$ cat src/rtl/mem_bus_arbiter_if.sv
// Bus bundle between the two cache requesters, the arbiter and the shared tagged memory port.
// Latency: n/a (wires only).  Backpressure: n/a; acceptance is signalled by a non-zero response tag.
// Ports: icache request/response, dcache request/response, memory command/response/completion.
// Modport slave is the arbiter's view; modport master is the surrounding system (caches + memory).

interface mem_bus_arbiter_if #(
   parameter int ADDR_W = 64,
   parameter int TAG_W  = 4
);
   // icache side
   logic [1:0]        proc2Imem_command;
   logic [ADDR_W-1:0] proc2Imem_addr;
   logic [TAG_W-1:0]  Imem2proc_response;
   logic [ADDR_W-1:0] Imem2proc_data;
   logic [TAG_W-1:0]  Imem2proc_tag;
   // dcache side
   logic [1:0]        proc2Dmem_command;
   logic [ADDR_W-1:0] proc2Dmem_addr;
   logic [ADDR_W-1:0] proc2Dmem_data;
   logic [TAG_W-1:0]  Dmem2proc_response;
   logic [ADDR_W-1:0] Dmem2proc_data;
   logic [TAG_W-1:0]  Dmem2proc_tag;
   // memory side
   logic [1:0]        proc2mem_command;
   logic [ADDR_W-1:0] proc2mem_addr;
   logic [ADDR_W-1:0] proc2mem_data;
   logic [TAG_W-1:0]  mem2proc_response;
   logic [ADDR_W-1:0] mem2proc_data;
   logic [TAG_W-1:0]  mem2proc_tag;

   modport slave (
      input  proc2Imem_command, proc2Imem_addr,
      input  proc2Dmem_command, proc2Dmem_addr, proc2Dmem_data,
      input  mem2proc_response, mem2proc_data, mem2proc_tag,
      output Imem2proc_response, Imem2proc_data, Imem2proc_tag,
      output Dmem2proc_response, Dmem2proc_data, Dmem2proc_tag,
      output proc2mem_command, proc2mem_addr, proc2mem_data
   );

   modport master (
      output proc2Imem_command, proc2Imem_addr,
      output proc2Dmem_command, proc2Dmem_addr, proc2Dmem_data,
      output mem2proc_response, mem2proc_data, mem2proc_tag,
      input  Imem2proc_response, Imem2proc_data, Imem2proc_tag,
      input  Dmem2proc_response, Dmem2proc_data, Dmem2proc_tag,
      input  proc2mem_command, proc2mem_addr, proc2mem_data
   );
endinterface

$ cat src/rtl/mem_bus_arbiter.sv
// Shares one tagged memory port between icache and dcache; dcache has priority, with an icache anti-starvation override.
// Latency: grant/response routing is combinational (0 cycles); ownership table updates at the next clock edge.
// Backpressure: a loser (or a winner seeing response 0) gets response 0 and must hold its request and retry.
// Ports: clock, reset (async active-low); bus (slave modport: icache/dcache requests and responses, memory
//        command and completion); grant_dcache (debug, dcache owns the port this cycle); tag_err (sticky
//        flag: a completion tag arrived that no requester owns).

module mem_bus_arbiter #(
   parameter int NUM_MEM_TAGS = 15,
   parameter int STARVE_LIMIT = 4,
   parameter int ADDR_W       = 64
) (
   input  logic               clock,
   input  logic               reset,
   mem_bus_arbiter_if.slave   bus,
   output logic               grant_dcache,
   output logic               tag_err
);

   localparam int TAG_W = $clog2(NUM_MEM_TAGS + 1);
   localparam int CNT_W = $clog2(STARVE_LIMIT + 1);
   localparam logic [CNT_W-1:0]  STARVE_MAX = CNT_W'(STARVE_LIMIT);
   localparam logic [ADDR_W-1:0] ZERO_W     = '0;

   localparam logic [1:0] BUS_NONE  = 2'd0;
   localparam logic [1:0] BUS_LOAD  = 2'd1;
   localparam logic [1:0] BUS_STORE = 2'd2;

   // ownership table: owner 0 = icache, 1 = dcache; entry 0 is never valid
   logic [NUM_MEM_TAGS:0] valid_q, valid_d;
   logic [NUM_MEM_TAGS:0] owner_q, owner_d;
   logic [CNT_W-1:0]      starve_q, starve_d;
   logic                  tag_err_q, tag_err_d;

   logic             i_req, d_req;
   logic             grant_i, grant_d;
   logic             accept, load_acc;
   logic             cpl_hit, cpl_orphan;
   logic [TAG_W-1:0] acc_tag, cpl_tag;

   // icache can only load; an icache STORE is dropped as if idle
   assign i_req = (bus.proc2Imem_command == BUS_LOAD);
   assign d_req = (bus.proc2Dmem_command == BUS_LOAD) || (bus.proc2Dmem_command == BUS_STORE);

   // dcache wins contention unless icache has lost STARVE_LIMIT times in a row
   assign grant_d = d_req && !(i_req && (starve_q == STARVE_MAX));
   assign grant_i = i_req && !grant_d;

   assign acc_tag  = bus.mem2proc_response;
   assign accept   = (grant_i || grant_d) && (acc_tag != '0);
   assign load_acc = accept && (grant_i || (bus.proc2Dmem_command == BUS_LOAD));

   assign cpl_tag    = bus.mem2proc_tag;
   assign cpl_hit    = (cpl_tag != '0) && valid_q[cpl_tag];
   assign cpl_orphan = (cpl_tag != '0) && !valid_q[cpl_tag];

   // port routing
   always_comb begin
      bus.proc2mem_command   = BUS_NONE;
      bus.proc2mem_addr      = ZERO_W;
      bus.proc2mem_data      = ZERO_W;
      bus.Imem2proc_response = '0;
      bus.Dmem2proc_response = '0;
      if (grant_d) begin
         bus.proc2mem_command   = bus.proc2Dmem_command;
         bus.proc2mem_addr      = bus.proc2Dmem_addr;
         bus.proc2mem_data      = bus.proc2Dmem_data;
         bus.Dmem2proc_response = acc_tag;
      end else if (grant_i) begin
         bus.proc2mem_command   = BUS_LOAD;
         bus.proc2mem_addr      = bus.proc2Imem_addr;
         bus.Imem2proc_response = acc_tag;
      end
   end

   // completion steering: only a tag with a live owner is forwarded
   always_comb begin
      bus.Imem2proc_tag = '0;
      bus.Dmem2proc_tag = '0;
      if (cpl_hit) begin
         if (owner_q[cpl_tag]) bus.Dmem2proc_tag = cpl_tag;
         else                  bus.Imem2proc_tag = cpl_tag;
      end
   end

   assign bus.Imem2proc_data = bus.mem2proc_data;
   assign bus.Dmem2proc_data = bus.mem2proc_data;
   assign grant_dcache       = grant_d;
   assign tag_err            = tag_err_q;

   // next state
   always_comb begin
      valid_d   = valid_q;
      owner_d   = owner_q;
      tag_err_d = tag_err_q | cpl_orphan;
      starve_d  = '0;

      // clear before set, so a tag retired and re-issued in one cycle stays live under its new owner
      if (cpl_hit) valid_d[cpl_tag] = 1'b0;
      if (load_acc) begin
         valid_d[acc_tag] = 1'b1;
         owner_d[acc_tag] = grant_d;
      end

      if (i_req && !(grant_i && accept))
         starve_d = (starve_q == STARVE_MAX) ? STARVE_MAX : starve_q + 1'b1;
   end

   always_ff @(posedge clock or negedge reset) begin
      if (!reset) begin
         valid_q   <= '0;
         owner_q   <= '0;
         starve_q  <= '0;
         tag_err_q <= 1'b0;
      end else begin
         valid_q   <= valid_d;
         owner_q   <= owner_d;
         starve_q  <= starve_d;
         tag_err_q <= tag_err_d;
      end
   end

endmodule

$ cat src/flat_wrapper.sv
// flat-port wrapper written by rule: the top's interface ports become plain ports
module mem_bus_arbiter_flat 
#(
   parameter int NUM_MEM_TAGS = 15,
   parameter int STARVE_LIMIT = 4,
   parameter int ADDR_W       = 64
)
  (clock, reset, grant_dcache, tag_err, bus_proc2Imem_command, bus_proc2Imem_addr, bus_proc2Dmem_command, bus_proc2Dmem_addr, bus_proc2Dmem_data, bus_mem2proc_response, bus_mem2proc_data, bus_mem2proc_tag, bus_Imem2proc_response, bus_Imem2proc_data, bus_Imem2proc_tag, bus_Dmem2proc_response, bus_Dmem2proc_data, bus_Dmem2proc_tag, bus_proc2mem_command, bus_proc2mem_addr, bus_proc2mem_data);
  mem_bus_arbiter_if #(.ADDR_W(ADDR_W), .TAG_W(4)) bus_i ();
  input  logic clock;
  input  logic reset;
  output logic grant_dcache;
  output logic tag_err;
  input wire logic [$bits(bus_i.proc2Imem_command)-1:0] bus_proc2Imem_command;
  input wire logic [$bits(bus_i.proc2Imem_addr)-1:0] bus_proc2Imem_addr;
  input wire logic [$bits(bus_i.proc2Dmem_command)-1:0] bus_proc2Dmem_command;
  input wire logic [$bits(bus_i.proc2Dmem_addr)-1:0] bus_proc2Dmem_addr;
  input wire logic [$bits(bus_i.proc2Dmem_data)-1:0] bus_proc2Dmem_data;
  input wire logic [$bits(bus_i.mem2proc_response)-1:0] bus_mem2proc_response;
  input wire logic [$bits(bus_i.mem2proc_data)-1:0] bus_mem2proc_data;
  input wire logic [$bits(bus_i.mem2proc_tag)-1:0] bus_mem2proc_tag;
  output wire logic [$bits(bus_i.Imem2proc_response)-1:0] bus_Imem2proc_response;
  output wire logic [$bits(bus_i.Imem2proc_data)-1:0] bus_Imem2proc_data;
  output wire logic [$bits(bus_i.Imem2proc_tag)-1:0] bus_Imem2proc_tag;
  output wire logic [$bits(bus_i.Dmem2proc_response)-1:0] bus_Dmem2proc_response;
  output wire logic [$bits(bus_i.Dmem2proc_data)-1:0] bus_Dmem2proc_data;
  output wire logic [$bits(bus_i.Dmem2proc_tag)-1:0] bus_Dmem2proc_tag;
  output wire logic [$bits(bus_i.proc2mem_command)-1:0] bus_proc2mem_command;
  output wire logic [$bits(bus_i.proc2mem_addr)-1:0] bus_proc2mem_addr;
  output wire logic [$bits(bus_i.proc2mem_data)-1:0] bus_proc2mem_data;
  assign bus_i.proc2Imem_command = bus_proc2Imem_command;
  assign bus_i.proc2Imem_addr = bus_proc2Imem_addr;
  assign bus_i.proc2Dmem_command = bus_proc2Dmem_command;
  assign bus_i.proc2Dmem_addr = bus_proc2Dmem_addr;
  assign bus_i.proc2Dmem_data = bus_proc2Dmem_data;
  assign bus_i.mem2proc_response = bus_mem2proc_response;
  assign bus_i.mem2proc_data = bus_mem2proc_data;
  assign bus_i.mem2proc_tag = bus_mem2proc_tag;
  assign bus_Imem2proc_response = bus_i.Imem2proc_response;
  assign bus_Imem2proc_data = bus_i.Imem2proc_data;
  assign bus_Imem2proc_tag = bus_i.Imem2proc_tag;
  assign bus_Dmem2proc_response = bus_i.Dmem2proc_response;
  assign bus_Dmem2proc_data = bus_i.Dmem2proc_data;
  assign bus_Dmem2proc_tag = bus_i.Dmem2proc_tag;
  assign bus_proc2mem_command = bus_i.proc2mem_command;
  assign bus_proc2mem_addr = bus_i.proc2mem_addr;
  assign bus_proc2mem_data = bus_i.proc2mem_data;
  mem_bus_arbiter #(.NUM_MEM_TAGS(NUM_MEM_TAGS), .STARVE_LIMIT(STARVE_LIMIT), .ADDR_W(ADDR_W)) u_core (.clock(clock), .reset(reset), .bus(bus_i), .grant_dcache(grant_dcache), .tag_err(tag_err));
endmodule
$ cat config.mk
export PLATFORM = asap7
export DESIGN_NAME = mem_bus_arbiter_flat
export DESIGN_NICKNAME = d
export VERILOG_FILES = /design/src/rtl/mem_bus_arbiter_if.sv /design/src/rtl/mem_bus_arbiter.sv /design/src/flat_wrapper.sv
export SDC_FILE = /design/constraint.sdc
export NUM_CORES = 1
export LEC_CHECK = 0
export ABC_CLOCK_PERIOD_IN_PS = 270
export BUFFER_PORTS_ARGS = -buffer_cell BUFx4_ASAP7_75t_R
export CORE_AREA = 2 2 16.9 17.1
export CORNER = TC
export CTS_BUF_LIST = BUFx16f_ASAP7_75t_R
export DETAILED_ROUTE_END_ITERATION = 16
export DIE_AREA = 0 0 18.9 19.1
export GPL_ROUTABILITY_DRIVEN = 0
export PLACE_DENSITY = 0.68
export SETUP_SLACK_MARGIN = 10.0
export SYNTH_ARGS = -nofsm -noshare
export SYNTH_HDL_FRONTEND = slang
export SYNTH_SLANG_ARGS = --single-unit
$ cat constraint.sdc
# times in ps, capacitances in fF
create_clock -name clock -period 270 [get_ports clock]
set_input_delay 40.5 -clock clock [delete_from_list [all_inputs] [get_ports clock]]
set_output_delay 40.5 -clock clock [all_outputs]
set_load 10 [all_outputs]
==> results of run 1 <==
==> cells in the final DEF (no fill, tap or decap), types with 2 or more instances in the layout <==
cell / n
AND4x1: 9
AO22x2: 64
AND3x4: 4
AND2x2: 11
AO21x2: 2
NOR2x1: 6
OAI21x1: 7
NAND2x1: 34
INVx2: 3
AND5x1: 5
AO21x1: 18
AND5x2: 4
BUFx6f: 93
OR4x1: 10
AND2x4: 74
OR3x1: 10
BUFx12f: 89
TIEHIx1: 34
AND3x1: 7
DFFASRHQNx1: 34
AOI21x1: 9
AO221x1: 2
OA211x2: 17
INVx1: 32
BUFx3: 43
BUFx4f: 3
BUFx4: 206
OA21x2: 7
BUFx16f: 6
==> sequential cells by signal, summed over array words and instances, names as in the netlist <==
| name | cells |
|---|---|
| u_core.starve_q | 3 |
| u_core.valid_q | 15 |
| u_core.owner_q | 15 |
| u_core.tag_err | 1 |
==> kinds of logic after synthesis <==
logic type,share of synthesized area [%]
buffers and inverters,24.0
AND/OR/NAND/NOR,27.4
AO/OA/AOI/OAI,26.8
flip-flops,21.5
XOR/XNOR,0.267
other,0.0728
==> final cells by class <==
| cell class | instances | area [µm²] |
|---|---|---|
| Timing Repair inverter | 1 | 0.117 |
| Tie cell | 34 | 1.49 |
| Clock buffer | 5 | 1.60 |
| Fill cell | 1026 | 98.2 |
| Sequential cell | 34 | 12.9 |
| Multi-Input combinational cell | 306 | 38.1 |
| Inverter | 33 | 1.56 |
| Tap cell | 110 | 3.21 |
| Clock inverter | 3 | 0.160 |
| Timing Repair Buffer | 435 | 62.4 |
==> power groups by stage <==
stage / Clock [mW] / Sequential, mW / Combinational [mW]
6_report: 0.195 / 0.183 / 0.738
4_1_cts: 0.195 / 0.183 / 0.662
5_1_grt: 0.201 / 0.185 / 0.760
3_3_place_gp: 0 / 0.185 / 0.597
2_1_floorplan: 0 / 0.185 / 0.529
3_5_place_dp: 0 / 0.185 / 0.598
==> repair_timing <==
| action | in CTS | in global routing |
|---|---|---|
| setup buffers | 7 | 14 |
| setup endpoints to repair | 157 | 157 |
| endpoints found under the hold margin | 0 | 0 |
| gates resized for setup | 188 | 249 |
| cloned | 6 | 6 |
| pin swaps | 8 | 29 |
==> through the flow <==
stage	area (µm²)	hold slack (ps)	power [mW]	cells
2_1_floorplan	68.2	19.3	0.714	574
3_3_place_gp	97.8	57.5	0.781	922
3_5_place_dp	97.8	58.2	0.783	922
4_1_cts	110	16.0	1.04	943
5_1_grt	122	15.8	1.15	961
6_report	122	14.3	1.12	961
==> per-layer routing <==
metal  share of wire [%]  track usage, %  wire length (µm)
M7                     0               0                 0
M6                   2.0            2.00                64
M5                   9.9            4.87               317
M4                    21            11.6               666
M3                    36            15.0              1170
M2                    31            16.7               992
==> worst reg2reg max path: cells and delay by family, from the launching register on <==
family                 cells  stage delay, ps
AOI/OAI and AO/OA          2              46
and+or+nand+nor            2              75
buffers and inverters      4              84
DFF                        1              65
==> worst max path at each step <==
stage,start,to,slack [ps],depth (start not counted)
final,u_core.starve_q[2],bus_proc2mem_addr[52],-74,8
after global routing,u_core.starve_q[2],bus_proc2mem_addr[27],-80,8
after CTS,u_core.starve_q[2],bus_proc2mem_addr[16],-81,7
after detailed placement,u_core.starve_q[2],bus_proc2mem_data[44],-60,7
after global placement,u_core.starve_q[2],bus_proc2mem_data[44],-55,7
after floorplan,u_core.starve_q[2],bus_proc2mem_addr[57],-46,8
==> results_dict.tcl, run 1 <==
set metrics [dict create \
    cp.required_ps 230 \
    ir_worst_vdd_uv 3590 \
    grt_pass1_vias 5854 \
    clk_latency_ps 40 \
    cts_buffers 5 \
    synth_ff_type "DFFASRHQNx1" \
    drt_iter0_markers 84 \
    grt_max_degree 35 \
    core_um2 220 \
    crit_type "flop to primary output" \
    drc_errors 0 \
    ios 546 \
    p_sw_share_pct 39.0 \
    drive_above_1_share_pct 74.3 \
    place_ws_ps -59.8 \
    slew_headroom_pct 72.1 \
    num_rows 55 \
    grt_setup_unrepaired "true" \
    dieArea_um2 361 \
    syn_area_um2 60.1 \
    setup-violations-final 154 \
    syn2layout_area_growth_pct 102 \
    finClkSkew_ps 2.42 \
    setup_slack_ps -74.1 \
    min_path_type "input pin to async pin" \
    r2r_start "u_core.starve_q[1]" \
    slowest_delay_ps 64 \
    internal-power_mw 0.680 \
    drt_pass1_iterations 3 \
    crit_top_cell "BUFx6f" \
    final_core_util_pct 55.3 \
    regToRegSetupSlack_ps -19 \
    crit_path_top_delay_cell "DFFASRHQNx1" \
    async_flop_share_pct 100 \
    min_period_ps 344 \
    drt-vias-per-instance 6.65 \
    setup_tns_ps -9303 \
    routed_wl_um 3210 \
    worst_slew_pin_slew_ps 89.3 \
    cts.sinks 34 \
    yosysSeqAreaShare_pct 21.5 \
    track_usage_pct 9.76 \
    fmax_mhz 2910 \
    ctsHoldBuffers 0 \
    p_switching_mw 0.435 \
    syn_inst 541 \
    critPathCaptureType "primary output" \
    yosysMostFrequentCell "BUFx2" \
    violations "setup timing" \
    vias 6389 \
    drv_cap 0 \
    clk_pin_slew_ps 10 \
    finalMaxSlewViolations 0 \
    crit_chain "INVx2, AND5x2, AO21x2, BUFx6f, INVx8, BUFx12f, AO22x2, BUFx6f" \
    gr-total-overflow 0 \
    worstReg2RegEnd "u_core.owner_q[13]" \
    drt-wirelength-per-cell_um 3.34 \
    crit_arrival_ps 304 \
    cts_root_buffer "BUFx16f" \
    die_h_um 19.1 \
    crit_buf_inv 5 \
    crit_family "buffers and inverters" \
    startpoint_type "flop" \
    power_density_mw_per_mm2 9180 \
    seqPwrFrac_pct 16.4 \
    die_w_um 18.9 \
    ys_seq_elements 34 \
    antennaDiodeCount 0 \
    cts_tree "done" \
    r2r_cells 8 \
    detail-route-antenna-nets 0 \
    worstPathMaxFanout 33 \
    grt_first_pass_wirelength_um 4160 \
    synth_common_cells "BUFx2, AND2x2, AO22x2" \
    p_clk_share_pct 17.5 \
    start_util_pct 27.3 \
    hpwl_um 2700 \
    synthTopCellsByArea "DFFASRHQNx1, BUFx2, AO22x2" \
    run_status "finished with violations" \
    synth_top_area_cell "DFFASRHQNx1" \
    syn_avg_cell_area_um2 0.111 \
    ys_types 32 \
    power_leakage_nw 147 \
    netlist.area_leader.share_pct 21.5 \
    ys_warn_count 1 \
    port_buffers 353 \
    timing.final.crit_share_pct 127 \
    nets 1120 \
    combPwrFrac_pct 66.2 \
    clockBufferDepth 2 \
    hold_viol 0 \
    htree_num_levels 2 \
]
Power figures use the tool's default switching activity.
==> run 2: changes to the inputs <==
==> constraint.sdc (replaced) <==
# times in ps, capacitances in fF
create_clock -name clock -period 270 [get_ports clock]
set_input_delay 13.5 -clock clock [delete_from_list [all_inputs] [get_ports clock]]
set_output_delay 13.5 -clock clock [all_outputs]
set_load 10 [all_outputs]
==> results_dict.tcl, run 2 (same netlist as run 1, synthesis figures left out) <==
set metrics [dict create \
    run_status "finished with violations" \
    violations "hold timing, setup timing" \
    hold_viol 1 \
    finClkSkew_ps 1.90 \
    grt_pass1_vias 5898 \
    timing.final.crit_share_pct 118 \
    final_common_cell "BUFx4" \
    power_leakage_nw 121 \
    m2_length_um 898 \
    crit_path_end "bus_proc2mem_addr[24]" \
    r2r_cells 7 \
    clk_latency_ps 40 \
    start_util_pct 27.3 \
    slew_headroom_pct 68.3 \
    drt_pass1_iterations 4 \
    core_um2 220 \
    fill_cells 1066 \
    startpoint_type "flop" \
    worstPathMaxFanout 12 \
    drv_cap 0 \
    power_density_mw_per_mm2 9420 \
    r2r_start "u_core.starve_q[2]" \
    drt_iter0_markers 66 \
    largestRegisters "u_core.owner_q (15), u_core.valid_q (15), u_core.starve_q (3)" \
    port_buffers 353 \
    cts.sinks 34 \
    antennaDiodeCount 0 \
    setup-violations-final 149 \
    regToRegSetupSlack_ps -6 \
    detail-route-antenna-nets 0 \
    cp.required_ps 257 \
    nets 1076 \
    drive_above_1_share_pct 72.0 \
    crit_arrival_ps 304 \
    ios 546 \
    gr-total-overflow 0 \
    cts_tree "done" \
    clk_pin_slew_ps 10 \
    grt_setup_unrepaired "true" \
    cts_buffers 5 \
    crit_chain "INVx2, AND5x2, AO21x2, AND3x4, BUFx6f, AO22x2, BUFx4f" \
    dieArea_um2 361 \
    finalMaxSlewViolations 0 \
    fmax_mhz 3150 \
    setup_tns_ps -5303 \
    final_cell_mix "BUFx4, AND2x4, BUFx6f, AO22x2, BUFx12f" \
    htree_num_levels 2 \
    crit_buf_inv 3 \
    setup_slack_ps -47.3 \
    routed_wl_um 3030 \
    clockBufferDepth 2 \
    crit_path_top_delay_cell "DFFASRHQNx1" \
    slowest_delay_ps 63 \
    crit_type "flop to primary output" \
    die_h_um 19.1 \
    crit_cells 7 \
    vias 6134 \
    num_rows 55 \
    cts_root_buffer "BUFx16f" \
    syn2layout_area_growth_pct 80.4 \
    die_w_um 18.9 \
    worstReg2RegEnd "u_core.starve_q[0]" \
    min_path_type "input pin to async pin" \
    grt_max_degree 36 \
    track_usage_pct 9.50 \
    min_period_ps 317 \
    crit_family "simple AND/OR/NAND/NOR gates" \
    drc_errors 0 \
    holdWs_ps -0.504 \
    critPathCaptureType "primary output" \
    hpwl_um 2650 \
    dr_wl_m4_um 708 \
    cp-startpoint "u_core.starve_q[2]" \
    wl_m3_um 1030 \
    worst_slew_pin_slew_ps 102 \
    drt-wirelength-per-cell_um 3.31 \
    grt_first_pass_wirelength_um 4090 \
    drt-vias-per-instance 6.70 \
    ir_worst_vdd_uv 4300 \
]
## run 2: cell types whose count changed in the layout (fill, tap and decap cells not counted), sizes merged
| cell | delta |
|---|---|
| BUF | -44 |
| INV | -2 |
| AND3 | +1 |
## run 2: per-stage QoR
step | instance area (µm²) | instances | power (mW) | util (%) | worst slack [ps]
global route | 108 | 916 | 1.05 | 49.3 | -55.1
floorplan | 67.4 | 574 | 0.709 | - | -19.0
finish | 108 | 916 | 1.02 | 49.3 | -47.3
global placement | 95.1 | 895 | 0.748 | 43.3 | -14.6
detailed placement | 95.1 | 895 | 0.751 | 43.3 | -14.9
CTS | 104 | 906 | 0.994 | 47.5 | -48.3
## run 2: how the worst min path moves through the flow
stage	startpoint	endpoint	slack, ps	cells past startpoint
5_1_grt	reset	u_core.tag_err	2	2
2_1_floorplan	reset	u_core.owner_q[10]	-8	0
3_3_place_gp	bus_mem2proc_data[16]	bus_Dmem2proc_data[16]	27	0
4_1_cts	reset	u_core.tag_err	6	2
6_report	reset	u_core.tag_err	-0.5	2
3_5_place_dp	bus_mem2proc_data[16]	bus_Dmem2proc_data[16]	27	0
## run 2: final cells by class
| cell class | instances | area [µm²] | area share (%) |
|---|---|---|---|
| sequential | 34 | 12.9 | 11.9 |
| timing repair buffer | 391 | 50.1 | 46.2 |
| clock buffer | 5 | 1.60 | 1.48 |
| tap | 110 | 3.21 | 2.96 |
| clock inverter | 2 | 0.0875 | 0.0807 |
| inverter | 33 | 1.52 | 1.40 |
| multi-input combinational | 307 | 37.5 | 34.6 |
| tie | 34 | 1.49 | 1.37 |
## run 2: where the power goes
part | switching [mW] | leakage, nW | internal [mW]
sequential | 0.0188 | 5.83 | 0.165
combinational | 0.331 | 113 | 0.316
clock | 0.0622 | 2.61 | 0.129
## run 2: timing repair
action                     in CTS  in global routing
pin swaps                       3                  7
gates resized for setup       203                 67
cloned                          2                  1
setup buffers                   1                  9
hold endpoints to repair       34                  0
setup endpoints to repair     153                156
hold buffers                    1                  0
## run 2: layer usage
layer,vias to the layer above,part of all wire [%],global-route usage (%)
M7,-,0,0
M6,0,2.2,2.10
M5,126,11,5.20
M4,220,23,12.3
M3,582,34,13.9
M2,2982,30,15.7
M1,2224,-,-
==> run 3: changes to the inputs <==
- SKIP_CTS_REPAIR_TIMING: default -> 1
- SLEW_MARGIN: default -> 10
==> results_dict.tcl, run 3 (same netlist as run 1, synthesis figures left out) <==
set metrics [dict create \
    critPathCaptureType "primary output" \
    final_common_cell "BUFx4" \
    grt_setup_unrepaired "true" \
    die_w_um 18.9 \
    num_rows 55 \
    final_cell_mix "BUFx4, AND2x4, AO22x2, BUFx6f" \
    regToRegSetupSlack_ps -2 \
    die_h_um 19.1 \
    vias 6084 \
    violations "setup timing" \
    fill_cells 1067 \
    ios 546 \
    port_buffers 353 \
    gr-total-overflow 0 \
    p_switching_mw 0.403 \
    p_sw_share_pct 40.9 \
    startpoint_type "flop" \
    setup-violations-final 148 \
    dieArea_um2 361 \
    regArea_um2 12.9 \
    finalMaxSlewViolations 0 \
    cp.required_ps 257 \
    detail-route-antenna-nets 0 \
    worstPathMaxFanout 12 \
    fin_cells 907 \
    clk_pin_slew_ps 10 \
    r2r_start "u_core.starve_q[1]" \
    drt_iter0_markers 45 \
    m4_usage_pct 12.4 \
    grt_first_pass_wirelength_um 4010 \
    run_status "finished with violations" \
    holdWs_ps 1.35 \
    p_clk_share_pct 19.3 \
    cts_tree "done" \
    setup_slack_ps -52.3 \
    track_usage_pct 9.31 \
    antennaDiodeCount 0 \
    internal-power_mw 0.583 \
    r2r_cells 6 \
    crit_arrival_ps 309 \
    syn2layout_area_growth_pct 73.6 \
    worst_slew_pin_slew_ps 97.0 \
    power_leakage_nw 113 \
    worstReg2RegEnd "u_core.owner_q[12]" \
    finClkSkew_ps 1.89 \
    combPwrFrac_pct 61.9 \
    final_core_util_pct 47.5 \
    clockBufferDepth 2 \
    slew_headroom_pct 69.7 \
    fmax_mhz 3100 \
    drive_above_1_share_pct 71.4 \
    cts_root_buffer "BUFx16f" \
    grt_use_m3_pct 13.7 \
    multi_input_comb_area_um2 37.2 \
    hold_viol 0 \
    timing.final.crit_share_pct 119 \
    routed_wl_um 3000 \
    core_um2 220 \
    seqPwrFrac_pct 18.8 \
    htree_num_levels 2 \
    drt_pass1_iterations 4 \
    grt_max_degree 36 \
    drt-vias-per-instance 6.71 \
    min_path_type "input pin to async pin" \
    drc_errors 0 \
    largestRegisters "u_core.owner_q (15), u_core.valid_q (15), u_core.starve_q (3)" \
    drt-wirelength-per-cell_um 3.31 \
    drv_cap 0 \
    numPlacedInstances 895 \
    grt_busiest_layer "M2" \
    power_density_mw_per_mm2 9460 \
    crit_type "flop to primary output" \
    grt_pass1_vias 5820 \
    start_util_pct 27.3 \
    clk_latency_ps 40 \
    cts_buffers 5 \
    nets 1067 \
    min_period_ps 322 \
    setup_tns_ps -5632 \
    cts.sinks 34 \
    ir_worst_vdd_uv 4170 \
    grt_use_m2_pct 15.3 \
    hpwl_um 2650 \
    place_ws_ps -14.9 \
]
[run 3: routing by layer]
| layer | vias up | wire length (µm) |
|---|---|---|
| M2 | 2957 | 880 |
| M6 | 2 | 68 |
| M4 | 220 | 719 |
| M7 | - | 0 |
| M3 | 573 | 1050 |
| M1 | 2207 | - |
| M5 | 125 | 279 |
[run 3: worst max-delay path by stage]
| stage | from | end |
|---|---|---|
| finish | u_core.starve_q[2] | bus_proc2mem_addr[34] |
| global route | u_core.starve_q[2] | bus_proc2mem_addr[52] |
| CTS | u_core.starve_q[2] | bus_proc2mem_addr[57] |
| detailed placement | u_core.starve_q[2] | bus_proc2mem_addr[57] |
| global placement | u_core.starve_q[2] | bus_proc2mem_addr[57] |
| floorplan | u_core.starve_q[2] | bus_proc2mem_addr[57] |
[run 3: power groups by stage]
stage	combinational [mW]	sequential (mW)	clock, mW
after detailed placement	0.563	0.188	0
after global routing	0.629	0.188	0.198
final	0.610	0.185	0.191
after CTS	0.564	0.186	0.193
after global placement	0.561	0.187	0
after floorplan	0.523	0.185	0
[run 3: cell type report]
cell class              instances  share of cell area, %
repair buffers                382                   44.4
multi-input cells             307                   35.7
flip-flops and latches         34                   12.4
well taps                     110                   3.08
clock buffers                   5                   1.54
inverters                      33                   1.45
tie cells                      34                   1.43
clock inverters                 2                 0.0839
[run 3: through the flow]
step           total power, mW  instance area, µm²
2_1_floorplan            0.709                67.4
3_3_place_gp             0.748                95.1
3_5_place_dp             0.751                95.1
4_1_cts                  0.942                96.8
5_1_grt                   1.01                 104
6_report                 0.987                 104
[run 3: worst max-delay path: stages (launching register included)]
cell	delay, ps
DFFASRHQNx1	63
INVx2	14
AND5x2	33
AO21x2	28
AND3x4	43
BUFx6f	26
AO22x2	23
BUFx4	34
